==> src/rtl/logs_pkg.sv <==
`timescale 1ns/1ps
// Shared state encoding, default widths and table-entry field helpers for the note sequencer.
package logs_pkg;

    localparam int unsigned N_DEF      = 5;
    localparam int unsigned DUR_W_DEF  = 4;
    localparam int unsigned NOTES_DEF  = 8;
    localparam int unsigned TICK_W_DEF = 4;
    localparam int unsigned STEP_W_DEF = 1;
    localparam int unsigned ENT_MAX_W  = 64;

    typedef enum logic [2:0] {
        IDLE = 3'd0,
        LOAD = 3'd1,
        PLAY = 3'd2,
        GAP  = 3'd3,
        DONE = 3'd4
    } state_t;

    // Entry layout is {dur, freq}; callers zero-extend the entry and truncate the result.
    function automatic logic [ENT_MAX_W-1:0] entry_freq(input logic [ENT_MAX_W-1:0] ent,
                                                        input int unsigned freq_w);
        logic [ENT_MAX_W-1:0] mask;
        mask = (ENT_MAX_W'(1) << freq_w) - ENT_MAX_W'(1);
        return ent & mask;
    endfunction

    function automatic logic [ENT_MAX_W-1:0] entry_dur(input logic [ENT_MAX_W-1:0] ent,
                                                       input int unsigned freq_w);
        return ent >> freq_w;
    endfunction

endpackage

==> src/rtl/logs_seq_tick.sv <==
`timescale 1ns/1ps
// Tick/step timebase: tick is high on every 2^TICK_W-th cycle after clr,
// step_c flags that the coming cycle is a 2^STEP_W-th cycle after clr.
module logs_seq_tick
    import logs_pkg::*;
#(
    parameter int unsigned TICK_W = TICK_W_DEF,
    parameter int unsigned STEP_W = STEP_W_DEF
) (
    input  logic clk,
    input  logic rst_n,
    input  logic clr,
    output logic tick,
    output logic step_c
);

    logic [TICK_W-1:0] tick_cnt;
    logic [TICK_W-1:0] tick_cnt_next;
    logic [STEP_W-1:0] step_cnt;
    logic [STEP_W-1:0] step_cnt_next;

    always_comb begin
        tick_cnt_next = clr ? '0 : tick_cnt + TICK_W'(1);
        step_cnt_next = clr ? '0 : step_cnt + STEP_W'(1);
        step_c        = &step_cnt_next;
    end

    always_ff @(posedge clk or negedge rst_n) begin
        if (!rst_n) begin
            tick_cnt <= '0;
            step_cnt <= '0;
            tick     <= 1'b0;
        end else begin
            tick_cnt <= tick_cnt_next;
            step_cnt <= step_cnt_next;
            tick     <= &tick_cnt_next;
        end
    end

endmodule

==> src/rtl/logs_seq.sv <==
`timescale 1ns/1ps
// Note sequencer: walks a writable {dur, freq} table and drives one logs_nco
// with frequency, step strobe and clear, inserting a silent gap after each note.
module logs_seq
    import logs_pkg::*;
#(
    parameter int unsigned N      = N_DEF,
    parameter int unsigned DUR_W  = DUR_W_DEF,
    parameter int unsigned NOTES  = NOTES_DEF,
    parameter int unsigned TICK_W = TICK_W_DEF,
    parameter int unsigned STEP_W = STEP_W_DEF,
    localparam int unsigned IDX_W = $clog2(NOTES)
) (
    input  logic                   clk,
    input  logic                   rst_n,
    input  logic                   start,
    input  logic                   stop,
    input  logic                   loop_en,
    input  logic                   wr_en,
    input  logic [IDX_W-1:0]       wr_addr,
    input  logic [DUR_W+N-2:0]     wr_data,
    output logic [N-2:0]           nco_freq,
    output logic                   nco_step,
    output logic                   nco_clr,
    output logic                   busy,
    output logic                   done,
    output logic [IDX_W-1:0]       cur_idx
);

    localparam int unsigned FREQ_W = N - 1;
    localparam int unsigned ENT_W  = DUR_W + FREQ_W;
    localparam logic [IDX_W-1:0] LAST_IDX = IDX_W'(NOTES - 1);

    state_t             state;
    state_t             state_next;
    logic [ENT_W-1:0]   table_q [NOTES];
    logic [ENT_W-1:0]   ent_c;
    logic [DUR_W-1:0]   ent_dur_c;
    logic [FREQ_W-1:0]  ent_freq_c;
    logic [DUR_W-1:0]   dur_cnt;
    logic [DUR_W-1:0]   dur_next;
    logic [FREQ_W-1:0]  freq_q;
    logic [FREQ_W-1:0]  freq_next;
    logic [IDX_W-1:0]   idx_next;
    logic               tick;
    logic               step_c;
    logic               tick_clr_c;
    logic               play_c;
    logic               busy_next;
    logic               done_next;
    logic [FREQ_W-1:0]  nco_freq_next;
    logic               nco_step_next;
    logic               nco_clr_next;

    logs_seq_tick #(
        .TICK_W (TICK_W),
        .STEP_W (STEP_W)
    ) u_tick (
        .clk    (clk),
        .rst_n  (rst_n),
        .clr    (tick_clr_c),
        .tick   (tick),
        .step_c (step_c)
    );

    // Read before this cycle's write lands, so a colliding LOAD sees the old entry.
    always_comb begin
        ent_c      = table_q[cur_idx];
        ent_dur_c  = DUR_W'(entry_dur(ENT_MAX_W'(ent_c), FREQ_W));
        ent_freq_c = FREQ_W'(entry_freq(ENT_MAX_W'(ent_c), FREQ_W));
    end

    always_comb begin
        state_next = state;
        idx_next   = cur_idx;
        dur_next   = dur_cnt;
        freq_next  = freq_q;
        tick_clr_c = 1'b0;
        case (state)
            IDLE: begin
                if (start) begin
                    state_next = LOAD;
                    idx_next   = '0;
                end
            end
            LOAD: begin
                freq_next = ent_freq_c;
                if (ent_dur_c != '0) begin
                    state_next = PLAY;
                    dur_next   = ent_dur_c;
                    tick_clr_c = 1'b1;
                end else if (loop_en && (cur_idx != '0)) begin
                    state_next = LOAD;
                    idx_next   = '0;
                end else begin
                    state_next = DONE;
                end
            end
            PLAY: begin
                if (tick) begin
                    if (dur_cnt == DUR_W'(1)) begin
                        state_next = GAP;
                        tick_clr_c = 1'b1;
                    end else begin
                        dur_next = dur_cnt - DUR_W'(1);
                    end
                end
            end
            GAP: begin
                if (tick) begin
                    if (cur_idx != LAST_IDX) begin
                        state_next = LOAD;
                        idx_next   = cur_idx + IDX_W'(1);
                    end else if (loop_en) begin
                        state_next = LOAD;
                        idx_next   = '0;
                    end else begin
                        state_next = DONE;
                    end
                end
            end
            DONE:    state_next = IDLE;
            default: state_next = IDLE;
        endcase

        // Abort wins over everything and leaves the index where it was.
        if (stop) begin
            state_next = IDLE;
            idx_next   = cur_idx;
        end

        play_c        = (state_next == PLAY);
        busy_next     = (state_next == LOAD) || play_c || (state_next == GAP);
        done_next     = (state_next == DONE);
        nco_freq_next = play_c ? freq_next : '0;
        nco_step_next = play_c && step_c;
        nco_clr_next  = !play_c || (freq_next == '0);
    end

    always_ff @(posedge clk or negedge rst_n) begin
        if (!rst_n) begin
            state    <= IDLE;
            cur_idx  <= '0;
            dur_cnt  <= '0;
            freq_q   <= '0;
            nco_freq <= '0;
            nco_step <= 1'b0;
            nco_clr  <= 1'b1;
            busy     <= 1'b0;
            done     <= 1'b0;
        end else begin
            state    <= state_next;
            cur_idx  <= idx_next;
            dur_cnt  <= dur_next;
            freq_q   <= freq_next;
            nco_freq <= nco_freq_next;
            nco_step <= nco_step_next;
            nco_clr  <= nco_clr_next;
            busy     <= busy_next;
            done     <= done_next;
        end
    end

    always_ff @(posedge clk or negedge rst_n) begin
        if (!rst_n) begin
            for (int i = 0; i < NOTES; i++) begin
                table_q[i] <= '0;
            end
        end else if (wr_en) begin
            table_q[wr_addr] <= wr_data;
        end
    end

endmodule

==> config.mk <==
export PLATFORM = asap7
export DESIGN_NAME = logs_seq
export DESIGN_NICKNAME = d
export VERILOG_FILES = /design/src/rtl/logs_pkg.sv /design/src/rtl/logs_seq_tick.sv /design/src/rtl/logs_seq.sv
export SDC_FILE = /design/constraint.sdc
export NUM_CORES = 1
export LEC_CHECK = 0
export BUFFER_PORTS_ARGS = -buffer_cell BUFx2_ASAP7_75t_R
export CAP_MARGIN = 0
export CORE_UTILIZATION = 40
export CORNER = WC
export DETAILED_ROUTE_END_ITERATION = 8
export HOLD_SLACK_MARGIN = 12.0
export SLEW_MARGIN = 40
export SYNTH_ARGS = -nofsm -noshare
export SYNTH_HDL_FRONTEND = slang
export SYNTH_SLANG_ARGS = --single-unit
==> constraint.sdc <==
# times in ps, capacitances in fF
create_clock -name clk -period 690 [get_ports clk]
set_input_delay 34.5 -clock clk [delete_from_list [all_inputs] [get_ports clk]]
set_output_delay 34.5 -clock clk [all_outputs]
set_load 3 [all_outputs]
==> metrics.log, run 1 <==
INFO  metric synth_cells = 477
INFO  metric critPathSlowestCell = DFFASRHQNx1_ASAP7_75t_R
INFO  metric groute.usage.overall = 0.0737
INFO  metric clock_edge_transition_at_the_registers_on_the_reported_setup_and_hold_paths = 42 ps
INFO  metric post_synth_and_or_nand_nor_area_fraction = 0.221
INFO  metric min-delay-start = wr_data[0]
INFO  metric syn_to_final_growth = 18.4%
INFO  metric postRouteAntennaNets = 0
INFO  metric crit-reg2reg-launch = cur_idx[0]
INFO  metric insertion_delay = 96 ps
INFO  metric ctsLongestPathBuffers = 2
INFO  metric worst_pin_slew = approximately 170 ps
INFO  metric fp.dieW = 15.1 µm
INFO  metric syn-mean-instance-area = 0.144 µm²
INFO  metric placeableCoreArea = 169 µm²
INFO  metric fmaxAchievable = 1.61 GHz
INFO  metric fin_tns_setup = 0 ps
INFO  metric cellPowerDensity = 4260 nW/µm²
INFO  metric worstHoldPathType = primary input to flip-flop
INFO  metric required_worst_endpoint = 752 ps
INFO  metric ys.warnings.count = 1
INFO  metric reg2reg_capture_point = cur_idx[2]
INFO  metric synth-adder-area-share = 0
INFO  metric synth.top_cell.area_share = 0.502
INFO  metric routed_vias = 4777
INFO  metric combined_area_of_the_multi_input_logic_cells = 29.2 µm²
INFO  metric global_route.usage.m2 = 0.186
INFO  metric drt_drc_violations_left = 0
INFO  metric post_drt_wl_per_cell = 1.83 µm
INFO  metric synth_comb_area_leader = simple AND/OR/NAND/NOR gates
INFO  metric numCtsBuffers = 9
INFO  metric max_capacitance_violation_count = 0
INFO  metric first_global_vias = 4219
INFO  metric finalCriticalPeriod = ~620 ps
INFO  metric antenna-diode-count = 0
INFO  metric synth-xor-area-share = 0.00934
INFO  metric critPathKind = flip-flop to flip-flop
INFO  metric synth.top_cells.by_area = DFFASRHQNx1_ASAP7_75t_R, AO21x1_ASAP7_75t_R, NOR2x1_ASAP7_75t_R
INFO  metric crit_path_largest_cell_delay = 147 ps
INFO  metric dpl-instance-area = approximately 78 µm²
INFO  metric floorplan.initialDensity = 0.405
INFO  metric critPathCaptureType = flip-flop
INFO  metric skew = 6.89 ps
INFO  metric synth_seq_area_share = 0.502
INFO  metric detail_route.iter0.violations = 150
INFO  metric endpoint = cur_idx[2]
INFO  metric vdd_ir_drop_max = 0.00110 V
INFO  metric synth-compound-area-share = 0.195
INFO  metric synth_async_sr_flop_share = 1.00
INFO  metric cts-htree-levels = 3
INFO  metric worst-endpoint-arrival = about 700 ps
INFO  metric synth.distinct_cells = 31
INFO  metric cts_post_setup_buffers_inserted = 0
INFO  metric critical_path_depth = 9
INFO  metric totalWireLength = 1340 µm
INFO  metric rsz0062_at_grt = no
INFO  metric timing.critical_path.cells = BUFx6f > AND2x2 > AO21x1 > OAI22x1 > OR3x1 > OR5x1 > OA22x2 > OR4x1 > OAI21x1
INFO  metric grt_first_pass_wirelength = 2140 µm
INFO  metric setup.worst_path.start_class = flip-flop
INFO  metric timing_hold_violations_final = 0
INFO  metric post-dp-hpwl = 978 µm
INFO  metric gp_congestion = 0.550
INFO  metric period_share = 0.898
INFO  metric final_design_area_no_fill = about 80 µm²
INFO  metric cts.sinks = 91
INFO  metric holdBufCountCts = 27
INFO  metric syn_area = slightly below 70 µm²
INFO  metric critPathBufInv = 1
INFO  metric cts_resized = 0
INFO  metric chipHeight = 15.1 µm
INFO  metric number_of_detailed_routing_iterations_run_before_antenna_repair = 4
INFO  metric leakage = roughly 760 nW
INFO  metric pin_count_of_the_biggest_net_entering_global_routing = 37
INFO  metric tritoncts = built
INFO  metric dominantRegCellSynth = DFFASRHQNx1_ASAP7_75t_R
INFO  metric critical-path-top-delay-family = simple AND/OR/NAND/NOR gates
INFO  metric yosys_register_bits = 91
INFO  metric port-buffer-count = 27
INFO  metric gr-max-usage-layer = M2
INFO  metric nNetsFinal = 648
INFO  metric critPathMaxFanout = 23
INFO  metric detail_route.vias_per_cell = 6.53
INFO  metric globalRoutem4Util = 0.0147
INFO  metric row_count = 48
INFO  metric die_area = 228 µm²
INFO  metric grtUsagem3 = 0.139
INFO  metric timing.reg2reg.worst_path_depth = 9
INFO  metric boundaryPins = 28
INFO  metric seq_area = between 30 and 40 µm²
INFO  metric maxSlewViolCount = 0
INFO  metric critPathLaunch = cur_idx[0]
INFO  metric top_cell_type_by_total_area_after_synthesis = DFFASRHQNx1_ASAP7_75t_R
INFO  metric worst_case_register_to_register_setup_slack = 70 ps
INFO  metric gr-total-overflow = 0
INFO  metric drive_gt1_frac = 0.279
INFO  metric max-slew-margin-rel = 0.466
INFO  metric status = complete, no violations
INFO  metric clock_tree.root_cell = BUFx4_ASAP7_75t_R
INFO  metric setup_viol = 0
INFO  metric final_cell_mix = DFFASRHQNx1_ASAP7_75t_R, TIEHIx1_ASAP7_75t_R, AO21x1_ASAP7_75t_R, BUFx2_ASAP7_75t_R
INFO  metric fillers = 902
==> routing by layer <==
layer | vias to the layer above | wire length, µm
M1 | 1796 | -
M2 | 2728 | 586
M3 | 228 | 635
M4 | 25 | 91
M5 | 0 | 28
M6 | 0 | 0
M7 | - | 0
==> registers in the layout (all words and copies together), names as in the netlist <==
name             count
u_tick.tick          1
cur_idx              3
dur_cnt              4
busy                 1
u_tick.tick_cnt      4
u_tick.step_cnt      1
freq_q               4
nco_freq             4
table_q             64
done                 1
state                2
nco_step             1
nco_clr              1
==> synth_stat cells, types with 2 or more instances <==
cell / instances
AND2x2_ASAP7_75t_R: 26
AND3x1_ASAP7_75t_R: 16
AND4x1_ASAP7_75t_R: 5
AO21x1_ASAP7_75t_R: 62
AO22x1_ASAP7_75t_R: 2
AO32x1_ASAP7_75t_R: 2
AOI211x1_ASAP7_75t_R: 4
AOI21x1_ASAP7_75t_R: 6
BUFx2_ASAP7_75t_R: 22
BUFx3_ASAP7_75t_R: 3
BUFx6f_ASAP7_75t_R: 4
DFFASRHQNx1_ASAP7_75t_R: 91
INVx1_ASAP7_75t_R: 49
INVx2_ASAP7_75t_R: 2
NAND2x1_ASAP7_75t_R: 42
NAND2x2_ASAP7_75t_R: 2
NOR2x1_ASAP7_75t_R: 49
OA211x2_ASAP7_75t_R: 21
OA21x2_ASAP7_75t_R: 20
OAI21x1_ASAP7_75t_R: 6
OAI22x1_ASAP7_75t_R: 5
OR2x2_ASAP7_75t_R: 2
OR3x1_ASAP7_75t_R: 20
OR4x1_ASAP7_75t_R: 7
XNOR2x2_ASAP7_75t_R: 2
XOR2x2_ASAP7_75t_R: 2
==> power breakdown <==
part / internal [mW] / switching [mW] / total (mW)
clock: 0.0273 / 0.0406 / 0.0680
combinational: 0.0625 / 0.0491 / 0.112
sequential: 0.143 / 0.0231 / 0.167
==> worst reg2reg max path, stage by stage (launching register included) <==
cell and delay, ps:
DFFASRHQNx1_ASAP7_75t_R 147, BUFx6f_ASAP7_75t_R 70, AND2x2_ASAP7_75t_R 43, AO21x1_ASAP7_75t_R 27, OAI22x1_ASAP7_75t_R 19, OR3x1_ASAP7_75t_R 58
OR5x1_ASAP7_75t_R 83, OA22x2_ASAP7_75t_R 60, OR4x1_ASAP7_75t_R 65, OAI21x1_ASAP7_75t_R 14
==> cell type report <==
cell class                      instances  share of cell area
Inverter                               52              0.0287
Tie cell                               91              0.0490
Timing Repair Buffer                   83              0.0850
Tap cell                               96              0.0344
Sequential cell                        91               0.424
Clock inverter                          3             0.00341
Multi-Input combinational cell        303               0.359
Clock buffer                           12              0.0156
==> metrics by stage <==
step,hold WS (ps),total power [mW],util,setup slack (ps),std cells
finish,19.3,0.347,0.480,70.1,731
CTS,12.3,0.348,0.480,69.9,730
floorplan,-8.34,0.263,-,152,567
detailed placement,52.7,0.278,0.459,79.4,688
global placement,58.2,0.275,0.445,83.2,666
global route,15.5,0.360,0.480,53.4,731
==> worst min-delay path by stage <==
stage	endpoint	slack, ps	cells past startpoint
final	table_q[16]	19	5
after global routing	table_q[16]	15	5
after CTS	table_q[36]	12	3
after detailed placement	table_q[56]	53	1
after global placement	busy	58	2
after floorplan	nco_clr	-8	0
==> cells by family after synthesis <==
kind of cell	after synthesis
other cells	1
simple gates	170
flops	91
buf+inv	82
compound gates	129
xor+xnor	4
No activity file was read; power rests on OpenSTA's default activity.
==> run 2: changes to the inputs <==
--- a/config.mk
+++ b/config.mk
@@ -7,7 +7,7 @@
 export LEC_CHECK = 0
 export BUFFER_PORTS_ARGS = -buffer_cell BUFx2_ASAP7_75t_R
 export CAP_MARGIN = 0
-export CORE_UTILIZATION = 40
+export CORE_UTILIZATION = 30
 export CORNER = WC
 export DETAILED_ROUTE_END_ITERATION = 8
 export HOLD_SLACK_MARGIN = 12.0
==> run 2 against run 1 <==
  * Largest cell class unchanged
  * Critical path type unchanged
  * Non-clock buffer count rose by 4
  * Clock power up 3.8%
  * First-iteration DRC count shrank 45%
  * Fmax up 1.9%
  * Global-route usage down 1.7 points
  * Highest routed layer unchanged
  * Clock-buffer cell count rose by 1
==> metrics.log, run 2 (synthesis gave the netlist of run 1 again) <==
INFO  metric routed_vias = 4715 (was 4777)
INFO  metric port-buffer-count = 27 (unchanged)
INFO  metric die_area = 293 µm² (was 228 µm²)
INFO  metric crit_path_largest_cell_delay = 105 ps (was 147 ps)
INFO  metric crit-reg2reg-launch = cur_idx[0] (unchanged)
INFO  metric postRouteAntennaNets = 0 (unchanged)
INFO  metric worst_pin_slew = 148 ps (was 171 ps)
INFO  metric critPathMaxFanout = 41 (was 23)
INFO  metric largest_register_ffs = 64 (unchanged)
INFO  metric antenna-diode-count = 0 (unchanged)
INFO  metric critPathBufInv = 1 (unchanged)
INFO  metric skew = 7.13 ps (was 6.89 ps)
INFO  metric row_count = 55 (was 48)
INFO  metric worst_case_register_to_register_setup_slack = 82 ps (was 70 ps)
INFO  metric timing_hold_violations_final = 0 (unchanged)
INFO  metric clock_tree.root_cell = BUFx4_ASAP7_75t_R (unchanged)
INFO  metric cts-htree-levels = 3 (unchanged)
INFO  metric required_worst_endpoint = 750 ps (was 752 ps)
INFO  metric gp_congestion = 0.550 (about the same)
INFO  metric vdd_ir_drop_max = 0.00135 V (was 0.00110 V)
INFO  metric rsz0062_at_grt = no (unchanged)
INFO  metric critPathKind = flip-flop to flip-flop (unchanged)
INFO  metric first_global_vias = 4320 (was 4219)
INFO  metric period_share = 0.882 (was 0.898)
INFO  metric final_design_area_no_fill = 82.3 µm² (was 81.3 µm²)
INFO  metric post-dp-hpwl = 985 µm (was 978 µm)
INFO  metric setup_viol = 0 (unchanged)
INFO  metric totalWireLength = 1330 µm (was 1340 µm)
INFO  metric drt_drc_violations_left = 0 (unchanged)
INFO  metric min-delay-start = wr_data[0] (unchanged)
INFO  metric syn_to_final_growth = 19.9% (was 18.4%)
INFO  metric top_register = table_q (unchanged)
INFO  metric nNetsFinal = 652 (was 648)
INFO  metric critPathCaptureType = flip-flop (unchanged)
INFO  metric tritoncts = built (unchanged)
INFO  metric grt_first_pass_wirelength = 2160 µm (was 2140 µm)
INFO  metric insertion_delay = 96 ps (about the same)
INFO  metric floorplan.initialDensity = 0.307 (was 0.405)
INFO  metric boundaryPins = 28 (unchanged)
INFO  metric post_drt_wl_per_cell = 1.78 µm (was 1.83 µm)
INFO  metric final_critical_path_setup_slack = 81.7 ps (was 70.1 ps)
INFO  metric ctsLongestPathBuffers = 2 (unchanged)
INFO  metric setup.worst_path.start_class = flip-flop (unchanged)
INFO  metric gr-total-overflow = 0 (unchanged)
INFO  metric worst-endpoint-arrival = 668 ps (was 681 ps)
INFO  metric timing.hold.ws = 19.6 ps (was 19.3 ps)
INFO  metric detail_route.vias_per_cell = 6.29 (was 6.53)
INFO  metric fin_tns_setup = 0 ps (unchanged)
INFO  metric max_capacitance_violation_count = 0 (unchanged)
INFO  metric hold_path_depth = 5 (unchanged)
INFO  metric worstHoldPathType = primary input to flip-flop (unchanged)
INFO  metric post-route-util = 0.368 (was 0.480)
INFO  metric preCtsSetupSlack = 88.5 ps (was 79.4 ps)
INFO  metric max-slew-margin-rel = 0.537 (was 0.466)
INFO  metric reg2reg_capture_point = cur_idx[2] (unchanged)
INFO  metric pin_count_of_the_biggest_net_entering_global_routing = 42 (was 37)
INFO  metric detail_route.iter0.violations = 83 (was 150)
INFO  metric hold_path_end = table_q[0] (was table_q[16])
INFO  metric finalCriticalPeriod = 608 ps (was 620 ps)
INFO  metric maxSlewViolCount = 0 (unchanged)
INFO  metric timing.critical_path.cells = BUFx5 > AND2x2 > AO21x1 > OAI22x1 > OR3x1 > OR5x1 > OA22x2 > OR4x1 > OAI21x1 (was BUFx6f > AND2x2 > AO21x1 > OAI22x1 > OR3x1 > OR5x1 > OA22x2 > OR4x1 > OAI21x1)
INFO  metric final_cell_mix = DFFASRHQNx1_ASAP7_75t_R, TIEHIx1_ASAP7_75t_R, AO21x1_ASAP7_75t_R, BUFx2_ASAP7_75t_R (unchanged)
INFO  metric numCtsBuffers = 9 (unchanged)
INFO  metric placeableCoreArea = 224 µm² (was 169 µm²)
INFO  metric status = complete, no violations (unchanged)
INFO  metric cts.sinks = 91 (unchanged)
INFO  metric timing.reg2reg.worst_path_depth = 9 (unchanged)
INFO  metric fmaxAchievable = 1.64 GHz (was 1.61 GHz)
INFO  metric fp.dieW = 17.1 µm (was 15.1 µm)
INFO  metric critPathSlowestCell = DFFASRHQNx1_ASAP7_75t_R (unchanged)
INFO  metric number_of_detailed_routing_iterations_run_before_antenna_repair = 3 (was 4)
INFO  metric groute.usage.overall = 0.0564 (was 0.0737)
INFO  metric drive_gt1_frac = 0.284 (was 0.279)
INFO  metric chipHeight = 17.1 µm (was 15.1 µm)
INFO  metric cellPowerDensity = 4240 nW/µm² (was 4260 nW/µm²)
INFO  metric clock_edge_transition_at_the_registers_on_the_reported_setup_and_hold_paths = 40 ps (was 42 ps)
INFO  metric leakage = 771 nW (was 758 nW)
INFO  metric dpl-instance-area = 78.2 µm² (was 77.7 µm²)
INFO  metric critical-path-top-delay-family = simple AND/OR/NAND/NOR gates (unchanged)
run 2: changes by cell type in the layout (fill, tap and decap cells not counted), moves of 2 or more:
cell,delta
BUFx3_ASAP7_75t_R,-2
BUFx4f_ASAP7_75t_R,+2
BUFx5_ASAP7_75t_R,+2
BUFx2_ASAP7_75t_R,+3
run 2: metal layers:
layer	vias to the layer above	part of all wire	routed length (µm)	track usage
M7	-	0	0	0
M6	0	0	0	0
M5	0	0.021	28	0.0175
M4	22	0.066	88	0.0135
M3	204	0.47	633	0.107
M2	2684	0.44	583	0.140
M1	1805	-	-	-
run 2: area by class of cell:
type | instances | area [µm²]
fillers | 1093 | 141
flip-flops and latches | 91 | 34.5
multi-input cells | 303 | 29.2
repair buffers | 87 | 7.41
tie cells | 91 | 3.98
well taps | 110 | 3.21
inverters | 52 | 2.33
clock buffers | 13 | 1.44
clock inverters | 3 | 0.248
run 2: power by group:
part | switching, mW | internal [mW] | total [mW]
clock network | 0.0398 | 0.0308 | 0.0706
logic | 0.0499 | 0.0627 | 0.113
registers | 0.0221 | 0.143 | 0.165
total | 0.112 | 0.237 | 0.349
run 2: how the worst max path moves through the flow:
stage	from	to	slack [ps]	depth (start not counted)
after detailed placement	cur_idx[0]	cur_idx[2]	89	9
after floorplan	cur_idx[1]	cur_idx[0]	152	8
final	cur_idx[0]	cur_idx[2]	82	9
after global placement	cur_idx[0]	cur_idx[0]	95	9
after global routing	cur_idx[0]	cur_idx[2]	63	9
after CTS	cur_idx[0]	cur_idx[2]	82	9
run 2: stage by stage:
step,std cells,power (mW)
after floorplan,567,0.263
after global placement,680,0.275
after detailed placement,703,0.278
after CTS,748,0.351
after global routing,750,0.363
final,750,0.349
run 2: tightest hold or removal path, delay by kind of cell:
family                 cells  cell delay [ps]
buffers and inverters      3               72
and+or+nand+nor            1               15
AOI/OAI and AO/OA          1               23
run 2: repair_timing:
action | in CTS | in global routing
gates resized for setup | 0 | 0
hold buffers | 29 | 0
hold endpoints to repair | 135 | 0
setup buffers | 0 | 0
==> run 3: changes to the inputs <==
--- a/config.mk
+++ b/config.mk
@@ -5,11 +5,11 @@
 export SDC_FILE = /design/constraint.sdc
 export NUM_CORES = 1
 export LEC_CHECK = 0
-export BUFFER_PORTS_ARGS = -buffer_cell BUFx2_ASAP7_75t_R
 export CAP_MARGIN = 0
 export CORE_UTILIZATION = 30
 export CORNER = WC
 export DETAILED_ROUTE_END_ITERATION = 8
+export DONT_BUFFER_PORTS = 1
 export HOLD_SLACK_MARGIN = 12.0
 export SLEW_MARGIN = 40
 export SYNTH_ARGS = -nofsm -noshare
==> run 3 against run 2 <==
  * Design area rose by 0.27%
  * Critical path depth shrank 1
  * Clock-buffer cell count shrank 2
  * Critical endpoint unchanged
  * Largest power group unchanged
==> metrics.log, run 3 (synthesis gave the netlist of run 1 again) <==
INFO  metric status = complete, no violations (unchanged)
INFO  metric tritoncts = built (unchanged)
INFO  metric maxSlewViolCount = 0 (unchanged)
INFO  metric switching_share = 0.328 (was 0.320)
INFO  metric setup_viol = 0 (unchanged)
INFO  metric numCtsBuffers = 9 (unchanged)
INFO  metric post-route-util = 0.369 (was 0.368)
INFO  metric fp.dieW = 17.1 µm (unchanged)
INFO  metric final_design_area_no_fill = 82.6 µm² (was 82.3 µm²)
INFO  metric postRouteAntennaNets = 0 (unchanged)
INFO  metric critPathCaptureType = flip-flop (unchanged)
INFO  metric required_worst_endpoint = 752 ps (was 750 ps)
INFO  metric final_critical_path_setup_slack = 78.6 ps (was 81.7 ps)
INFO  metric fin_tns_setup = 0 ps (unchanged)
INFO  metric finalCriticalPeriod = 611 ps (was 608 ps)
INFO  metric vdd_ir_drop_max = 0.00131 V (was 0.00135 V)
INFO  metric placeableCoreArea = 224 µm² (unchanged)
INFO  metric m2Wirelength = 558 µm (was 583 µm)
INFO  metric floorplan.initialDensity = 0.307 (unchanged)
INFO  metric final_cell_mix = DFFASRHQNx1_ASAP7_75t_R, TIEHIx1_ASAP7_75t_R, BUFx2_ASAP7_75t_R, AO21x1_ASAP7_75t_R (was DFFASRHQNx1_ASAP7_75t_R, TIEHIx1_ASAP7_75t_R, AO21x1_ASAP7_75t_R, BUFx2_ASAP7_75t_R)
INFO  metric grt_first_pass_wirelength = 2200 µm (was 2160 µm)
INFO  metric routed-wl-m3 = 670 µm (was 633 µm)
INFO  metric combined_area_of_the_multi_input_logic_cells = 29.2 µm² (unchanged)
INFO  metric syn_to_final_growth = 20.2% (was 19.9%)
INFO  metric max_capacitance_violation_count = 0 (unchanged)
INFO  metric die_area = 293 µm² (unchanged)
INFO  metric clock_tree.root_cell = BUFx4_ASAP7_75t_R (unchanged)
INFO  metric routed_vias = 4804 (was 4715)
INFO  metric largest_register_ffs = 64 (unchanged)
INFO  metric gr-total-overflow = 0 (unchanged)
INFO  metric cellPowerDensity = 4220 nW/µm² (was 4240 nW/µm²)
INFO  metric clock_edge_transition_at_the_registers_on_the_reported_setup_and_hold_paths = 41 ps (was 40 ps)
INFO  metric drt_drc_violations_left = 0 (unchanged)
INFO  metric totalWireLength = 1370 µm (was 1330 µm)
INFO  metric pin_count_of_the_biggest_net_entering_global_routing = 92 (was 42)
INFO  metric worst-endpoint-arrival = 673 ps (was 668 ps)
INFO  metric preCtsSetupSlack = 80.4 ps (was 88.5 ps)
INFO  metric fillers = 1073 (was 1093)
INFO  metric critPathMaxFanout = 44 (was 41)
INFO  metric post-dp-hpwl = 954 µm (was 985 µm)
INFO  metric combinationalPowerShare = 0.333 (was 0.324)
INFO  metric max-slew-margin-rel = 0.630 (was 0.537)
INFO  metric detail_route.iter0.violations = 122 (was 83)
INFO  metric rsz0062_at_grt = no (unchanged)
INFO  metric leakage = 762 nW (was 771 nW)
INFO  metric dpl-instance-area = 75.3 µm² (was 78.2 µm²)
INFO  metric skew = 8.27 ps (was 7.13 ps)
INFO  metric cts_post_setup_buffers_inserted = 0 (unchanged)
INFO  metric period_share = 0.886 (was 0.882)
INFO  metric finish.cell_count_without_fillers = 750 (unchanged)
INFO  metric internal_power = 0.233 mW (was 0.237 mW)
INFO  metric number_of_detailed_routing_iterations_run_before_antenna_repair = 4 (was 3)
INFO  metric gp_congestion = 0.545 (was 0.550)
INFO  metric chipHeight = 17.1 µm (unchanged)
INFO  metric setup.worst_path.start_class = flip-flop (unchanged)
INFO  metric fmaxAchievable = 1.64 GHz (about the same)
INFO  metric worstHoldPathType = primary input to flip-flop (unchanged)
INFO  metric dpl.cell_count = 671 (was 703)
INFO  metric timing_hold_violations_final = 0 (unchanged)
INFO  metric sequentialPowerShare = 0.477 (was 0.474)
INFO  metric groute.usage.overall = 0.0577 (was 0.0564)
INFO  metric critPathKind = flip-flop to flip-flop (unchanged)
INFO  metric drive_gt1_frac = 0.284 (unchanged)
INFO  metric ctsLongestPathBuffers = 2 (unchanged)
INFO  metric first_global_vias = 4341 (was 4320)
INFO  metric seq_area = 34.5 µm² (unchanged)
INFO  metric antenna-diode-count = 0 (unchanged)
INFO  metric top_register = table_q (unchanged)
INFO  metric post_drt_wl_per_cell = 1.82 µm (was 1.78 µm)
INFO  metric row_count = 55 (unchanged)
INFO  metric total_switching_power = 0.114 mW (was 0.112 mW)
INFO  metric m4_length = 122 µm (was 88 µm)
INFO  metric cts.sinks = 91 (unchanged)
INFO  metric clockPowerShare = 0.190 (was 0.202)
INFO  metric boundaryPins = 28 (unchanged)
INFO  metric cts-htree-levels = 3 (unchanged)
INFO  metric worst_pin_slew = 118 ps (was 148 ps)
INFO  metric port-buffer-count = 0 (was 27)
INFO  metric insertion_delay = 97 ps (was 96 ps)
INFO  metric nNetsFinal = 654 (was 652)
INFO  metric detail_route.vias_per_cell = 6.41 (was 6.29)
[run 3: stage by stage]
stage               hold slack (ps)  total power [mW]
floorplan                     -8.34             0.263
global placement               5.70             0.268
detailed placement             4.54             0.271
CTS                            12.7             0.348
global route                   12.8             0.361
finish                         18.9             0.348
[run 3: layer usage]
metal	vias up	share of wire	global-route usage
M1	1807	-	-
M2	2733	0.41	0.140
M3	248	0.49	0.112
M4	16	0.089	0.0195
M5	0	0.012	0.0103
M6	0	0	0
M7	-	0	0
[run 3: repair_timing]
action,4_1_cts,5_1_grt
endpoints found under the hold margin,168,12
setup endpoints to repair,0,0
hold buffers,59,4
[run 3: worst max-delay path: stages, from the launching register on]
cell and delay [ps]:
DFFASRHQNx1_ASAP7_75t_R 134, BUFx6f_ASAP7_75t_R 77, NAND2x1_ASAP7_75t_R 22, OA211x2_ASAP7_75t_R 59, OR3x1_ASAP7_75t_R 52, OR5x1_ASAP7_75t_R 91, OA22x2_ASAP7_75t_R 60, OR4x1_ASAP7_75t_R 65
OAI21x1_ASAP7_75t_R 14
[run 3: path summary, 6_finish.rpt]
| check | endpoint | slack (ps) | startpoint | depth (start not counted) |
|---|---|---|---|---|
| max | cur_idx[2] | 79 | cur_idx[0] | 8 |
| min in group asynchronous | state[0] | 33 | rst_n | 5 |
| max reg2reg | cur_idx[2] | 79 | cur_idx[0] | 8 |
| max in group asynchronous | nco_clr | 567 | rst_n | 6 |
| min | table_q[19] | 19 | wr_data[3] | 4 |
| min reg2reg | u_tick.step_cnt | 96 | u_tick.step_cnt | 1 |
[run 3: cell type report]
| cell class | instances | share of cell area |
|---|---|---|
| tie cells | 91 | 0.0482 |
| inverters | 52 | 0.0283 |
| clock inverters | 3 | 0.00600 |
| well taps | 110 | 0.0389 |
| flip-flops and latches | 91 | 0.418 |
| multi-input cells | 303 | 0.354 |
| repair buffers | 89 | 0.0927 |
| clock buffers | 11 | 0.0141 |
[run 3: power groups by stage]
stage / clock [mW] / combinational [mW] / sequential (mW)
finish: 0.0662 / 0.116 / 0.166
global route: 0.0713 / 0.122 / 0.168
CTS: 0.0676 / 0.114 / 0.166
detailed placement: 0 / 0.102 / 0.169
global placement: 0 / 0.0997 / 0.169
floorplan: 0 / 0.0983 / 0.165
